<file path="src/rtl/instr_fetch_unit_pkg.sv">
// Shared CPU definitions: fetch FSM states, instruction width, PC step and
// instruction-word field positions used by the fetch unit, instruction
// register and control unit.
package instr_fetch_unit_pkg;

    localparam int INSTR_WIDTH = 32;
    localparam int PC_INCR     = 4;

    // Instruction word field positions (consumer side; not decoded here).
    localparam int OPCODE_MSB = 31;
    localparam int OPCODE_LSB = 26;
    localparam int R1_MSB     = 25;
    localparam int R1_LSB     = 21;
    localparam int R2_MSB     = 20;
    localparam int R2_LSB     = 16;
    localparam int R3_MSB     = 15;
    localparam int R3_LSB     = 11;
    localparam int IMM_MSB    = 15;
    localparam int IMM_LSB    = 0;

    typedef enum logic [1:0] {
        FETCH_IDLE  = 2'd0,
        FETCH_REQ   = 2'd1,
        FETCH_FAULT = 2'd2
    } fetch_state_e;

endpackage

</file>
<file path="src/rtl/instr_fetch_unit_timeout_counter.sv">
// Counts cycles spent waiting for memory; flags expiry on the TIMEOUT-th
// enabled cycle. TIMEOUT=0 disables expiry entirely.
module fetch_timeout_counter #(
    parameter int TIMEOUT = 16
) (
    input  logic clock,
    input  logic reset,
    input  logic clear,
    input  logic enable,
    output logic expired
);

    localparam int CW = (TIMEOUT > 1) ? $clog2(TIMEOUT) : 1;
    localparam logic [CW-1:0] LAST = CW'((TIMEOUT > 0) ? (TIMEOUT - 1) : 0);

    logic [CW-1:0] count_q;
    logic [CW-1:0] count_d;

    // Next count: clear wins over increment.
    always_comb begin
        // NOTE: every always_comb output gets a default first so no latch is inferred.
        count_d = count_q;
        if (clear) begin
            count_d = '0;
        end else if (enable) begin
            count_d = count_q + 1'b1;
        end
    end

    // Count register with synchronous reset.
    always_ff @(posedge clock) begin
        // NOTE: sequential state uses non-blocking assignments only.
        if (reset) begin
            count_q <= '0;
        end else begin
            count_q <= count_d;
        end
    end

    assign expired = (TIMEOUT != 0) && enable && (count_q == LAST);

endmodule

</file>
<file path="src/rtl/instr_fetch_unit.sv">
// Instruction fetch unit: holds the PC, issues one memory read per fetch
// request, and delivers the returned word with a one-cycle IRWrite strobe.
// PC redirects abandon an in-flight read; a memory timeout parks the unit
// in FAULT until reset.
module instr_fetch_unit
    import instr_fetch_unit_pkg::*;
#(
    parameter int                    ADDR_WIDTH = 32,
    parameter logic [ADDR_WIDTH-1:0] RESET_PC   = '0,
    parameter int                    TIMEOUT    = 16
) (
    input  logic                   clock,
    input  logic                   reset,
    input  logic                   fetch_en,
    input  logic                   pc_load,
    input  logic [ADDR_WIDTH-1:0]  pc_in,
    output logic                   mem_req,
    output logic [ADDR_WIDTH-1:0]  mem_addr,
    input  logic                   mem_ready,
    input  logic [INSTR_WIDTH-1:0] mem_rdata,
    output logic                   IRWrite,
    output logic [INSTR_WIDTH-1:0] Instr_out,
    output logic [ADDR_WIDTH-1:0]  pc,
    output logic                   busy,
    output logic                   fetch_fault
);

    fetch_state_e           state_q,   state_d;
    logic [ADDR_WIDTH-1:0]  pc_q,      pc_d;
    logic                   mem_req_q, mem_req_d;
    logic                   irwrite_q, irwrite_d;
    logic [INSTR_WIDTH-1:0] instr_q,   instr_d;
    logic                   fault_q,   fault_d;

    logic tmo_clear;
    logic tmo_expired;

    fetch_timeout_counter #(
        .TIMEOUT (TIMEOUT)
    ) u_timeout (
        .clock   (clock),
        .reset   (reset),
        .clear   (tmo_clear),
        .enable  (state_q == FETCH_REQ),
        .expired (tmo_expired)
    );

    // Next-state and datapath: redirect beats completion, completion beats timeout.
    always_comb begin
        state_d   = state_q;
        pc_d      = pc_q;
        irwrite_d = 1'b0;
        instr_d   = instr_q;
        fault_d   = fault_q;
        tmo_clear = 1'b1;

        unique case (state_q)
            FETCH_IDLE: begin
                if (pc_load) begin
                    pc_d = pc_in;
                end
                if (fetch_en) begin
                    state_d = FETCH_REQ;
                end
            end
            FETCH_REQ: begin
                tmo_clear = 1'b0;
                if (pc_load) begin
                    // Abandon the in-flight read and reissue at the new PC.
                    pc_d      = pc_in;
                    tmo_clear = 1'b1;
                end else if (mem_ready) begin
                    instr_d   = mem_rdata;
                    irwrite_d = 1'b1;
                    pc_d      = pc_q + ADDR_WIDTH'(PC_INCR);
                    state_d   = FETCH_IDLE;
                    tmo_clear = 1'b1;
                end else if (tmo_expired) begin
                    state_d   = FETCH_FAULT;
                    fault_d   = 1'b1;
                    tmo_clear = 1'b1;
                end
            end
            FETCH_FAULT: begin
                fault_d = 1'b1;
            end
            default: begin
                state_d = FETCH_IDLE;
            end
        endcase

        mem_req_d = (state_d == FETCH_REQ);
    end

    // State and output registers with synchronous reset.
    always_ff @(posedge clock) begin
        if (reset) begin
            state_q   <= FETCH_IDLE;
            pc_q      <= RESET_PC;
            mem_req_q <= 1'b0;
            irwrite_q <= 1'b0;
            instr_q   <= '0;
            fault_q   <= 1'b0;
        end else begin
            state_q   <= state_d;
            pc_q      <= pc_d;
            mem_req_q <= mem_req_d;
            irwrite_q <= irwrite_d;
            instr_q   <= instr_d;
            fault_q   <= fault_d;
        end
    end

    assign mem_req     = mem_req_q;
    assign mem_addr    = pc_q;
    assign IRWrite     = irwrite_q;
    assign Instr_out   = instr_q;
    assign pc          = pc_q;
    assign busy        = (state_q == FETCH_REQ);
    assign fetch_fault = fault_q;

endmodule

</file>
<file path="config.mk">
export PLATFORM = asap7
export DESIGN_NAME = instr_fetch_unit
export DESIGN_NICKNAME = d
export VERILOG_FILES = /design/src/rtl/instr_fetch_unit_pkg.sv /design/src/rtl/instr_fetch_unit_timeout_counter.sv /design/src/rtl/instr_fetch_unit.sv
export SDC_FILE = /design/constraint.sdc
export NUM_CORES = 1
export LEC_CHECK = 0
export ABC_CLOCK_PERIOD_IN_PS = 240
export BUFFER_PORTS_ARGS = -buffer_cell BUFx2_ASAP7_75t_R
export CORE_MARGIN = 2
export CORE_UTILIZATION = 47
export CORNER = BC
export CTS_BUF_LIST = BUFx8_ASAP7_75t_R
export DETAILED_ROUTE_END_ITERATION = 10
export GPL_ROUTABILITY_DRIVEN = 0
export PLACE_DENSITY_LB_ADDON = 0.2
export SLEW_MARGIN = 30
export SYNTH_ARGS = -nofsm -noshare
export SYNTH_HDL_FRONTEND = slang
export SYNTH_SLANG_ARGS = --single-unit
</file>
<file path="constraint.sdc">
# times in ps, capacitances in fF
create_clock -name clock -period 240 [get_ports clock]
set_input_delay 24 -clock clock [delete_from_list [all_inputs] [get_ports clock]]
set_output_delay 24 -clock clock [all_outputs]
set_load 0.5 [all_outputs]
</file>
Yosys cells after proc, flatten, opt, wreduce, memory -nomap -nowiden
Cells that the tools add are included.
{ "word_totals": {"out_inout_bits": 100, "inputBits": 69, "register_bits": 73} }
{ "op_classes": {"n_eq_ne": 9, "n_bitwise": 2, "n_mux": 18, "n_reduce_logical": 9, "add_sub_neg": 2} }
{ "op_table": {"columns": ["op", "n"], "rows": [
  ["32-bit 2-to-1 mux", 3],
  ["32-bit one-hot mux with 2 select lines", 1],
  ["32-bit by 3-bit adder with 32-bit output (second input constant)", 1],
  ["1-bit 2-to-1 mux", 8],
  ["2-bit 2-to-1 mux", 4],
  ["2-bit inequality test (second input constant)", 3],
  ["2-bit one-hot mux with 3 select lines", 1],
  ["3-bit AND reduction", 2],
  ["4-bit by 1-bit adder with 4-bit output (second input constant)", 1],
  ["2-bit by 1-bit equality test with 1-bit output (second input constant)", 2],
  ["4-bit equality test (second input constant)", 1],
  ["4-bit AND reduction", 1],
  ["2-bit nonzero test", 2],
  ["3-bit inequality test (second input constant)", 1],
  ["3-bit OR reduction", 1],
  ["2-bit equality test (second input constant)", 1],
  ["2-bit logical NOT", 1],
  ["2-bit by 1-bit inequality test with 1-bit output (second input constant)", 1],
  ["1-bit inverter", 2],
  ["1-bit one-hot mux with 2 select lines", 1],
  ["2-bit OR reduction", 1],
  ["1-bit logical AND", 1]
]} }

Longest topological paths before layout
Gate-level depths: netlist of the first run.
{ "logic_depth": {"ltp_word": 7, "ltp_mapped": 8, "mapped_depth_nobuf": 5} }

Modules after synthesis
From an unflattened synthesis of the first run, not the netlist that was laid out.
{ "hier_totals": {"cells_unflattened": 506, "area_unflattened_um2": 60.201} }
{ "modules_own_cells": {"columns": ["mod", "cells_each", "instances", "area_per_inst_um2"], "rows": [
  ["instr_fetch_unit", 485, 1, 57.256],
  ["fetch_timeout_counter", 21, 1, 2.945]
]} }

Least setup slack after synthesis of the first run
OpenSTA, ideal clock, no wires.
{ "synth_timing": {"kind": "reg-to-reg", "start": "register pc_q[2], in the netlist mem_addr[2]", "end": "register pc_q[30], in the netlist mem_addr[30]", "setup_time_ps": 15.4, "path_stages_with_launch": 8, "n_path_buf": 2, "setup_slack_ps": 6.4, "arrival_time_ps": 218.3, "t_required_ps": 224.6, "cell_sequence": "DFFHQNx1 -> OR4x1 -> BUFx3 -> OR4x1 -> BUFx6f -> OR4x2 -> NAND3x1 -> AND4x2"} }
{ "synth_via": {"elab_chain_cells": 4} }
{ "synth_lines": {"columns": ["item", "line_no", "rtl"], "rows": [
  ["start, declared", "instr_fetch_unit.sv:29", "logic [ADDR_WIDTH-1:0] pc_q, pc_d;"],
  ["start signal, assigned", "instr_fetch_unit.sv:106", "pc_q <= pc_d;"],
  ["32-bit by 3-bit adder with 32-bit output", "instr_fetch_unit.sv:75", "pc_d = pc_q + ADDR_WIDTH'(PC_INCR);"],
  ["32-bit 2-to-1 mux", "instr_fetch_unit.sv:72", "end else if (mem_ready) begin"],
  ["32-bit 2-to-1 mux", "instr_fetch_unit.sv:68", "if (pc_load) begin"],
  ["32-bit one-hot mux with 2 select lines", "instr_fetch_unit.sv:57", "unique case (state_q)"]
]} }
No other way between the ends. The select of a mux whose other input is x is not followed.
A chain may end at the register's enable or synchronous reset.

Worst setup path after layout of the first run
{ "layout_timing": {"start": "register pc_q[15], in the netlist mem_addr[15]", "end": "register pc_q[30], in the netlist mem_addr[30]"} }
Same word-level chain as after synthesis.

==> results by group, run 1 <==
Global routing
  – Vias in the first global route: 4806
  – Largest net degree at the start of global routing: 31
  – Gr ovfl total: 0
  – Global Route Usage Sum: 8.64%
  – First-pass GRT wire length: 2.57 mm

Cells and area
  – Layout area overhead: 24.2%
  – Share of cells above drive strength 1: 47.1%
  – Fin area: 73.5 um^2
  – Most frequent cells in the layout: 168 x BUFx2, 73 x INVx1, 72 x DFFHQNx1
  – Fillers: 687
  – Nets@finish: 710
  – Inserted Diodes: 0
  – Commonest non-fill, non-tap cell in the layout: BUFx2

Placed design
  – IO Port Bufs: 168
  – HPWL Detailed: 1.34 mm
  – Area after DPL: 71.3 um^2

Setup path
  – Reg2Reg Depth: 5
  – WP data required: 272 ps
  – Slowest cell on the critical path: DFFHQNx1
  – Reg-to-Reg Start: mem_addr[15]$_SDFFE_PP0P_
  – CP Buf/Inv Count: 0
  – Reg-to-reg slack, setup: 23 ps
  – CP delay by family, top: simple AND/OR/NAND/NOR gates
  – CP Launch Type: flip-flop
  – Worst setup EP type: flip-flop
  – Max incr delay on CP: 46 ps
  – Crit Path Class: flip-flop to flip-flop
  – Critical path, cell by cell: OR5x1, OR4x1, OR4x2, NAND3x1, AND4x2
  – CP max FO: 7
  – Critical path arrival: 249 ps
  – Terminus of the critical flop-to-flop path: mem_addr[30]$_SDFFE_PP0P_

Clock tree
  – Clock latency on the worst-skew pair: 41 ps
  – H-tree levels: 3
  – CTS sink count: 72
  – CTS Buf Count: 9
  – Setup Buffers After CTS: 0
  – Post_cts resized: 0
  – Root buf cell: BUFx8
  – Hold_buf cts: 0
  – CTS Buffer Depth: 2
  – Clk slew on worst S/H paths: 12 ps
  – CTS tree: done

Drt
  – Drt drc: 0
  – Vias per std cell: 7.22
  – DR pass1 iterations: 4
  – Wirelength per Cell: 2.34 um
  – Final WL: 1.70 mm
  – Vias: 5233
  – Number of nets still failing antenna checks after routing: 0
  – 1st-iter DRT viols: 133

Power and ir drop
  – Cell Pwr Density: 15300 mW/mm^2
  – VDD IR max: 8.21 mV
  – Leakage: 46.1 nW

STA
  – Relative slew slack: 75.5%
  – Minimum clock period after layout: 217 ps
  – # setup viols final: 0
  – F_max: 4610 MHz
  – Final hold vios: 0
  – RSZ-0062 raised after global routing: no
  – Fin. max-slew vios: 0
  – Clock Skew: 2.03 ps
  – Minimum hold slack: 2.77 ps
  – Worst slew pin tran: 78.4 ps
  – Fin crit share: 90.4%
  – Setup TNS: 0 ps

Floorplan
  – Row count: 40
  – Die area: 232 um^2
  – IO Pins: 169
  – Core area: 120 um^2
  – Die Height: 15.2 um
  – Initial Util: 49.2%
  – Die width: 15.2 um

Hold path
  – Critical hold path startpoint: pc_in[21]
  – Hold Crit Class: primary input to flip-flop
  – Hold Path End: mem_addr[21]$_SDFFE_PP0P_
  – Hold Crit Depth: 3

Yosys
  – #FFs+latches synth: 72
  – Post-Syn Area: 59.1 um^2
  – Register area share after synthesis: 35.5%
  – Syn Inst Count: 502
  – Post-synth ARST share: 0%
  – Synthesized area per cell: 0.118 um^2
  – Most used DFF post-synth: DFFHQNx1
  – Synthesis warning total: 1
  – Net Count, Synth: 571
  – Distinct cells, synth: 33

Flow run
  – Max-cap viol count: 0

Run status
  – Outcome: finished clean
[layer usage]
layer	wire [um]	share of wire (%)	up-vias	GRT usage, %
M1	-	-	2010	-
M2	669	39	2724	19.7
M3	731	43	399	15.4
M4	203	12	100	3.91
M5	95	5.6	0	3.48
M6	0	0	0	0
M7	0	0	-	0
[where the power goes]
part           switching (mW)  leakage, nW  internal (mW)
clock                   0.173         1.80          0.199
combinational           0.113         32.6          0.133
sequential             0.0202         11.7          0.488
total                   0.307         46.1          0.819
[stage by stage]
step	utilization (%)	cells	total power [mW]	setup WS, ps
4_1_cts	61.1	725	1.13	23.9
6_report	61.1	725	1.13	23.1
5_1_grt	61.1	725	1.16	18.6
3_3_place_gp	59.4	710	0.767	23.2
2_1_floorplan	-	502	0.683	6.37
3_5_place_dp	59.4	710	0.768	19.5
[kinds of logic after synthesis]
logic type | count (synthesis) | share of synthesized area, %
XOR/XNOR | 2 | 0.542
AND/OR/NAND/NOR | 124 | 20.5
buffers and inverters | 143 | 14.3
flip-flops | 72 | 35.5
AO/OA/AOI/OAI | 161 | 29.1
[cell type report]
cell class / count / area, um^2 / area share [%]
inverters: 73 / 3.19 / 4.35
clock inverters: 5 / 0.394 / 0.536
multi-input cells: 287 / 29.7 / 40.4
flip-flops and latches: 72 / 21.0 / 28.6
clock buffers: 10 / 1.75 / 2.38
well taps: 80 / 2.33 / 3.18
repair buffers: 198 / 15.1 / 20.6
[cell usage after synthesis, types with 9 or more instances]
cell      instances  share of area, %
INVx1            73               5.4
OA211x2          49               9.7
AO21x1           63               9.3
OAI21x1           9               1.8
OR3x1            25               3.7
NAND2x1          23               3.4
BUFx2            66               8.1
OR4x1            20               3.5
OR2x2             9               1.3
OA21x2           16               2.8
DFFHQNx1         72                36
[worst register-to-register path, stage delays in order (launching register included)]
cell,delay (ps)
DFFHQNx1,46
OR5x1,36
OR4x1,41
OR4x2,44
NAND3x1,17
AND4x2,26
[worst max-delay path by stage]
stage | slack (ps) | from | cells past startpoint | end
2_1_floorplan | 6 | mem_addr[2]$_SDFFE_PP0P_ | 7 | mem_addr[30]$_SDFFE_PP0P_
3_3_place_gp | 23 | mem_addr[22]$_SDFFE_PP0P_ | 5 | mem_addr[30]$_SDFFE_PP0P_
3_5_place_dp | 20 | mem_addr[22]$_SDFFE_PP0P_ | 5 | mem_addr[30]$_SDFFE_PP0P_
4_1_cts | 24 | mem_addr[15]$_SDFFE_PP0P_ | 5 | mem_addr[30]$_SDFFE_PP0P_
5_1_grt | 19 | mem_addr[15]$_SDFFE_PP0P_ | 5 | mem_addr[30]$_SDFFE_PP0P_
6_report | 23 | mem_addr[15]$_SDFFE_PP0P_ | 5 | mem_addr[30]$_SDFFE_PP0P_
[state kept, by name, indices dropped and copies added (netlist names)]
register,count
IRWrite,1
fetch_fault,1
Instr_out,32
mem_addr,32
state_q,2
u_timeout.count_q,4
No activity file was read; power rests on OpenSTA's default activity.
==> run 2: changes to the inputs <==
--- a/config.mk
+++ b/config.mk
@@ -15,3 +15,3 @@
 export GPL_ROUTABILITY_DRIVEN = 0
-export PLACE_DENSITY_LB_ADDON = 0.2
+export PLACE_DENSITY = 0.79
 export SLEW_MARGIN = 30
--- a/constraint.sdc
+++ b/constraint.sdc
@@ -4,2 +4,2 @@
 set_output_delay 24 -clock clock [all_outputs]
-set_load 0.5 [all_outputs]
+set_load 5 [all_outputs]
==> run 2 against run 1 <==
Fmax down 0.34%; non-clock buffer count rose by 1; sequential power is essentially flat; sequential share of layout area fell by 0.18 points; hold slack got worse by 1.2 ps; sequential cell count stayed put; final area grew 0.64%; critical path type unchanged; critical endpoint unchanged; largest cell class unchanged; highest routed layer unchanged.
==> results by group, run 2 (synthesis results as in run 1) <==
Clock tree
  – CTS tree: done
  – Setup Buffers After CTS: 0 (unchanged)
  – CTS Buffer Depth: 2 (unchanged)
  – CTS Buf Count: 9 (unchanged)
  – CTS sink count: 72 (unchanged)
  – Clock latency on the worst-skew pair: 41 ps (about the same)
  – H-tree levels: 3 (unchanged)
  – Root buf cell: BUFx8
  – Clk slew on worst S/H paths: 13 ps (about the same)

Floorplan
  – IO Pins: 169 (unchanged)
  – Core area: 120 um^2 (unchanged)
  – Initial Util: 49.2% (unchanged)
  – Die width: 15.2 um (unchanged)
  – Die Height: 15.2 um (unchanged)
  – Die area: 232 um^2 (unchanged)
  – Row count: 40 (unchanged)

Drt
  – Final WL: 1.70 mm (about the same)
  – Number of nets still failing antenna checks after routing: 0 (unchanged)
  – 1st-iter DRT viols: 171 (+29%)
  – Drt drc: 0 (unchanged)
  – DR pass1 iterations: 4 (unchanged)
  – Vias per std cell: 7.28 (+0.93%)
  – Vias: 5296 (+1.2%)
  – Wirelength per Cell: 2.34 um (-0.22%)

Power and ir drop
  – Cell Pwr Density: 16400 mW/mm^2 (+7.0%)
  – VDD IR max: 9.93 mV (+21%)
  – Leakage: 46.2 nW (+0.21%)

Setup path
  – Reg-to-reg slack, setup: 22 ps (about the same)
  – Critical path arrival: 252 ps (+3 ps)
  – Reg2Reg Depth: 5 (unchanged)
  – Critical path, cell by cell: OR5x1, OR4x1, OR4x2, NAND3x1, AND4x2
  – Max incr delay on CP: 46 ps (about the same)
  – CP Buf/Inv Count: 0 (unchanged)
  – Slowest cell on the critical path: OR5x1
  – CP delay by family, top: simple AND/OR/NAND/NOR gates
  – CP max FO: 5 (-2)
  – CP Launch Type: flip-flop
  – WP data required: 274 ps (+2 ps)
  – Worst setup EP type: flip-flop
  – Reg-to-Reg Start: mem_addr[22]$_SDFFE_PP0P_
  – Terminus of the critical flop-to-flop path: mem_addr[30]$_SDFFE_PP0P_
  – Crit Path Class: flip-flop to flip-flop

Hold path
  – Hold Crit Class: primary input to flip-flop
  – Critical hold path startpoint: pc_in[21]
  – Hold Path End: mem_addr[21]$_SDFFE_PP0P_
  – Hold Crit Depth: 3 (unchanged)

STA
  – Relative slew slack: 72.4% (-3.1 points)
  – RSZ-0062 raised after global routing: no
  – Final hold vios: 0 (unchanged)
  – Fin crit share: 90.7% (+0.30 points)
  – Minimum clock period after layout: 218 ps (+0.730 ps)
  – # setup viols final: 0 (unchanged)
  – Setup TNS: 0 ps (unchanged)
  – Minimum hold slack: 1.53 ps (-1.24 ps)
  – Clock Skew: 2.75 ps (+0.720 ps)
  – Worst slew pin tran: 88.3 ps (+9.86 ps)
  – F_max: 4590 MHz (-0.34%)
  – Fin. max-slew vios: 0 (unchanged)

Placed design
  – IO Port Bufs: 168 (unchanged)
  – Post-Place Cells: 710 (unchanged)
  – HPWL Detailed: 1.34 mm (-0.13%)
  – Area after DPL: 71.2 um^2 (-0.16%)

Cells and area
  – Layout area overhead: 25.0%
  – Inserted Diodes: 0 (unchanged)
  – Number of non-filler instances in the completed layout: 727 (+0.28%)
  – Nets@finish: 711 (+0.14%)
  – Final Util: 61.5% (+0.39 points)
  – Most frequent cells in the layout: 169 x BUFx2, 73 x INVx1, 72 x DFFHQNx1
  – Fin area: 73.9 um^2 (+0.64%)
  – Commonest non-fill, non-tap cell in the layout: BUFx2
  – Share of cells above drive strength 1: 47.3% (+0.16 points)

Run status
  – Outcome: finished clean

Global routing
  – First-pass GRT wire length: 2.56 mm (-0.35%)
  – Gr ovfl total: 0 (unchanged)
  – Largest net degree at the start of global routing: 40 (+29%)
  – Global Route Usage Sum: 8.61% (-0.038 points)
  – Vias in the first global route: 4967 (+3.3%)

Flow run
  – Max-cap viol count: 0 (unchanged)
run 2: worst max-delay path by stage:
stage                                          from                         to  slack (ps)  cells after the start
after global routing      mem_addr[22]$_SDFFE_PP0P_  mem_addr[30]$_SDFFE_PP0P_          18                      5
after global placement    mem_addr[22]$_SDFFE_PP0P_  mem_addr[30]$_SDFFE_PP0P_          22                      5
after floorplan            mem_addr[2]$_SDFFE_PP0P_  mem_addr[30]$_SDFFE_PP0P_           6                      7
after detailed placement  mem_addr[22]$_SDFFE_PP0P_  mem_addr[30]$_SDFFE_PP0P_          20                      5
after CTS                 mem_addr[14]$_SDFFE_PP0P_  mem_addr[30]$_SDFFE_PP0P_          24                      5
final                     mem_addr[22]$_SDFFE_PP0P_  mem_addr[30]$_SDFFE_PP0P_          22                      5
run 2: final cells by class:
type / instances / area, um^2
Clock buffer: 9 / 1.57
Inverter: 73 / 3.19
Multi-Input combinational cell: 287 / 29.7
Fill cell: 654 / 46.2
Clock inverter: 7 / 1.08
Sequential cell: 72 / 21.0
Timing Repair Buffer: 199 / 15.1
Tap cell: 80 / 2.33
run 2: per-layer routing:
metal  share of wire [%]  GRT usage [%]  routed length (um)
M2                    34           17.5                 579
M3                    45           16.7                 768
M4                    12           3.62                 212
M5                   8.2           4.41                 139
M6                     0              0                   0
M7                     0              0                   0
run 2: tightest hold or removal path: stages:
cell	delay [ps]
BUFx2	11
OAI21x1	8
AOI221x1	10
run 2: report_power, final:
part	total (mW)	switching [mW]	internal, mW
combinational	0.318	0.184	0.134
sequential	0.506	0.0193	0.487
clock	0.389	0.199	0.190
run 2: metrics by stage:
stage | power, mW | setup slack (ps)
floorplan | 0.754 | 6.37
global placement | 0.835 | 22.5
detailed placement | 0.838 | 19.5
CTS | 1.22 | 24.4
global route | 1.24 | 17.9
finish | 1.21 | 22.3
run 2: timing repair:
item                                   in CTS  in global routing
endpoints found under the hold margin       0                  1
hold buffers                                0                  1
resized for setup                           0                  0
==> run 3: changes to the inputs <==
Settings changed: ABC_CLOCK_PERIOD_IN_PS 240 to 220, CELL_PAD_IN_SITES_DETAIL_PLACEMENT set to 0, CELL_PAD_IN_SITES_GLOBAL_PLACEMENT set to 1, CORE_UTILIZATION 47 to 39, PLACE_DENSITY 0.79 to not set, PLACE_DENSITY_LB_ADDON set to 0.1.
Clock period 240 ps to 220 ps, I/O delays scaled along.
==> run 3 against run 2 <==
Clock skew shrank 0.40 ps; fmax up 5.4%; non-clock buffer count increased by 34; sequential share of layout area decreased by 0.85 points; critical path type unchanged; critical endpoint is now mem_addr[22]$_SDFFE_PP0P_; highest routed layer unchanged.
==> results by group, run 3 (synthesis results as in run 1) <==
Clock tree
  – Clock latency on the worst-skew pair: 41 ps (about the same)
  – Root buf cell: BUFx8
  – Setup Buffers After CTS: 0 (unchanged)
  – CTS sink count: 72 (unchanged)
  – H-tree levels: 3 (unchanged)
  – Post_cts resized: 0 (unchanged)
  – CTS tree: done
  – CTS Buffer Depth: 2 (unchanged)
  – Clk slew on worst S/H paths: 12 ps (about the same)
  – Hold_buf cts: 3 (+3)
  – CTS Buf Count: 9 (unchanged)

Floorplan
  – Initial Util: 39.7% (-9.5 points)
  – Die Height: 16.3 um (+7.2%)
  – Die area: 266 um^2 (+15%)
  – IO Pins: 169 (unchanged)
  – Core area: 149 um^2 (+24%)
  – Die width: 16.3 um (+7.2%)
  – Row count: 45 (+13%)

Drt
  – Wirelength per Cell: 2.35 um (+0.54%)
  – Drt drc: 0 (unchanged)
  – Vias per std cell: 6.91 (-5.2%)
  – Vias: 5312 (+0.30%)
  – Final WL: 1.81 mm (+6.4%)
  – DR pass1 iterations: 4 (unchanged)
  – 1st-iter DRT viols: 138 (-19%)
  – Number of nets still failing antenna checks after routing: 0 (unchanged)

STA
  – # setup viols final: 0 (unchanged)
  – RSZ-0062 raised after global routing: no
  – Final hold vios: 0 (unchanged)
  – Relative slew slack: 75.6% (+3.2 points)
  – Clock Skew: 2.35 ps (-0.403 ps)
  – Worst slew pin tran: 78.1 ps (-10.2 ps)
  – Fin crit share: 93.9% (+3.2 points)
  – Fin. max-slew vios: 0 (unchanged)
  – F_max: 4840 MHz (+5.4%)
  – Setup TNS: 0 ps (unchanged)
  – Setup ws final: 13.5 ps (-8.85 ps)
  – Minimum clock period after layout: 207 ps (-11.2 ps)

Setup path
  – Critical path arrival: 237 ps (-15 ps)
  – Worst setup EP type: flip-flop
  – CP max FO: 10 (+5)
  – Reg-to-reg slack, setup: 13 ps (-9 ps)
  – WP data required: 250 ps (-24 ps)
  – Crit Path Class: flip-flop to flip-flop
  – CP Launch Type: flip-flop

Cells and area
  – Commonest non-fill, non-tap cell in the layout: BUFx2
  – Layout area overhead: 28.9%
  – Inserted Diodes: 0 (unchanged)
  – Nets@finish: 745 (+4.8%)
  – Multi-input logic area: 29.7 um^2 (unchanged)
  – Sequential Area: 21.0 um^2 (about the same)
  – Share of cells above drive strength 1: 49.9% (+2.6 points)
  – Most frequent cells in the layout: 192 x BUFx2, 73 x INVx1, 71 x DFFHQNx1
  – Fillers: 829 (+27%)

Placed design
  – IO Port Bufs: 168 (unchanged)
  – HPWL Detailed: 1.39 mm (+3.5%)
  – Pre-CTS setup slack: 13.1 ps (-6.40 ps)

Hold path
  – Hold Crit Class: primary input to flip-flop

Power and ir drop
  – VDD IR max: 4.25 mV (-57%)
  – Final Power: 1.31 mW (+8.0%)
  – Leakage: 48.4 nW (+4.7%)
  – Cell Pwr Density: 17200 mW/mm^2 (+4.7%)

Global routing
  – Largest net degree at the start of global routing: 33 (-18%)
  – Vias in the first global route: 5005 (+0.77%)
  – Global Route Usage Sum: 8.02% (-0.59 points)
  – First-pass GRT wire length: 2.69 mm (+5.4%)
  – Gr ovfl total: 0 (unchanged)

Flow run
  – Max-cap viol count: 0 (unchanged)

Run status
  – Outcome: finished clean
==> run 3: final cells by class <==
cell class | count | area share (%)
clock buffer | 10 | 2.29
clock inverter | 4 | 0.363
inverter | 73 | 4.21
multi-input combinational | 287 | 38.9
sequential | 72 | 27.6
tap | 90 | 3.44
timing repair buffer | 233 | 23.2
==> run 3: critical path, stage by stage, from the launching register on <==
cell and delay, ps:
DFFHQNx1 41, OR4x1 32, OR4x1 34, BUFx6f 19
OR4x1 30, OA211x2 28, AOI211x1 10
==> run 3: final timing paths <==
check        depth (start not counted)                     start                        end
min reg2reg                          2  fetch_fault$_SDFFE_PP0P_   fetch_fault$_SDFFE_PP0P_
min                                  2                  pc_in[0]   mem_addr[0]$_SDFFE_PP0P_
max reg2reg                          6  mem_addr[9]$_SDFFE_PP0P_  mem_addr[22]$_SDFFE_PP0P_
max                                  6  mem_addr[9]$_SDFFE_PP0P_  mem_addr[22]$_SDFFE_PP0P_
==> run 3: metal layers <==
metal  routed length [um]  vias up  global-route usage (%)
M3                    836      349                    15.4
M7                      0        -                       0
M5                    109        0                    3.54
M6                      0        0                       0
M1                      -     2079                       -
M4                    166      104                    3.21
M2                    696     2780                    17.1
==> run 3: per-stage QoR <==
| stage | hold slack, ps | instance area, um^2 | utilization, % | cells |
|---|---|---|---|---|
| final | 1.64 | 76.3 | 51.2 | 769 |
| after global routing | 0.0643 | 76.3 | 51.2 | 769 |
| after CTS | 0.0282 | 74.7 | 50.2 | 748 |
| after detailed placement | 43.2 | 72.5 | 48.7 | 731 |
| after global placement | 43.3 | 72.5 | 48.7 | 731 |
| after floorplan | 17.6 | 59.2 | - | 502 |
==> run 3: report_power, final <==
part / internal [mW] / leakage [nW] / switching (mW)
clock network: 0.213 / 1.70 / 0.181
logic: 0.158 / 34.9 / 0.208
registers: 0.532 / 11.8 / 0.0186
total: 0.903 / 48.4 / 0.407
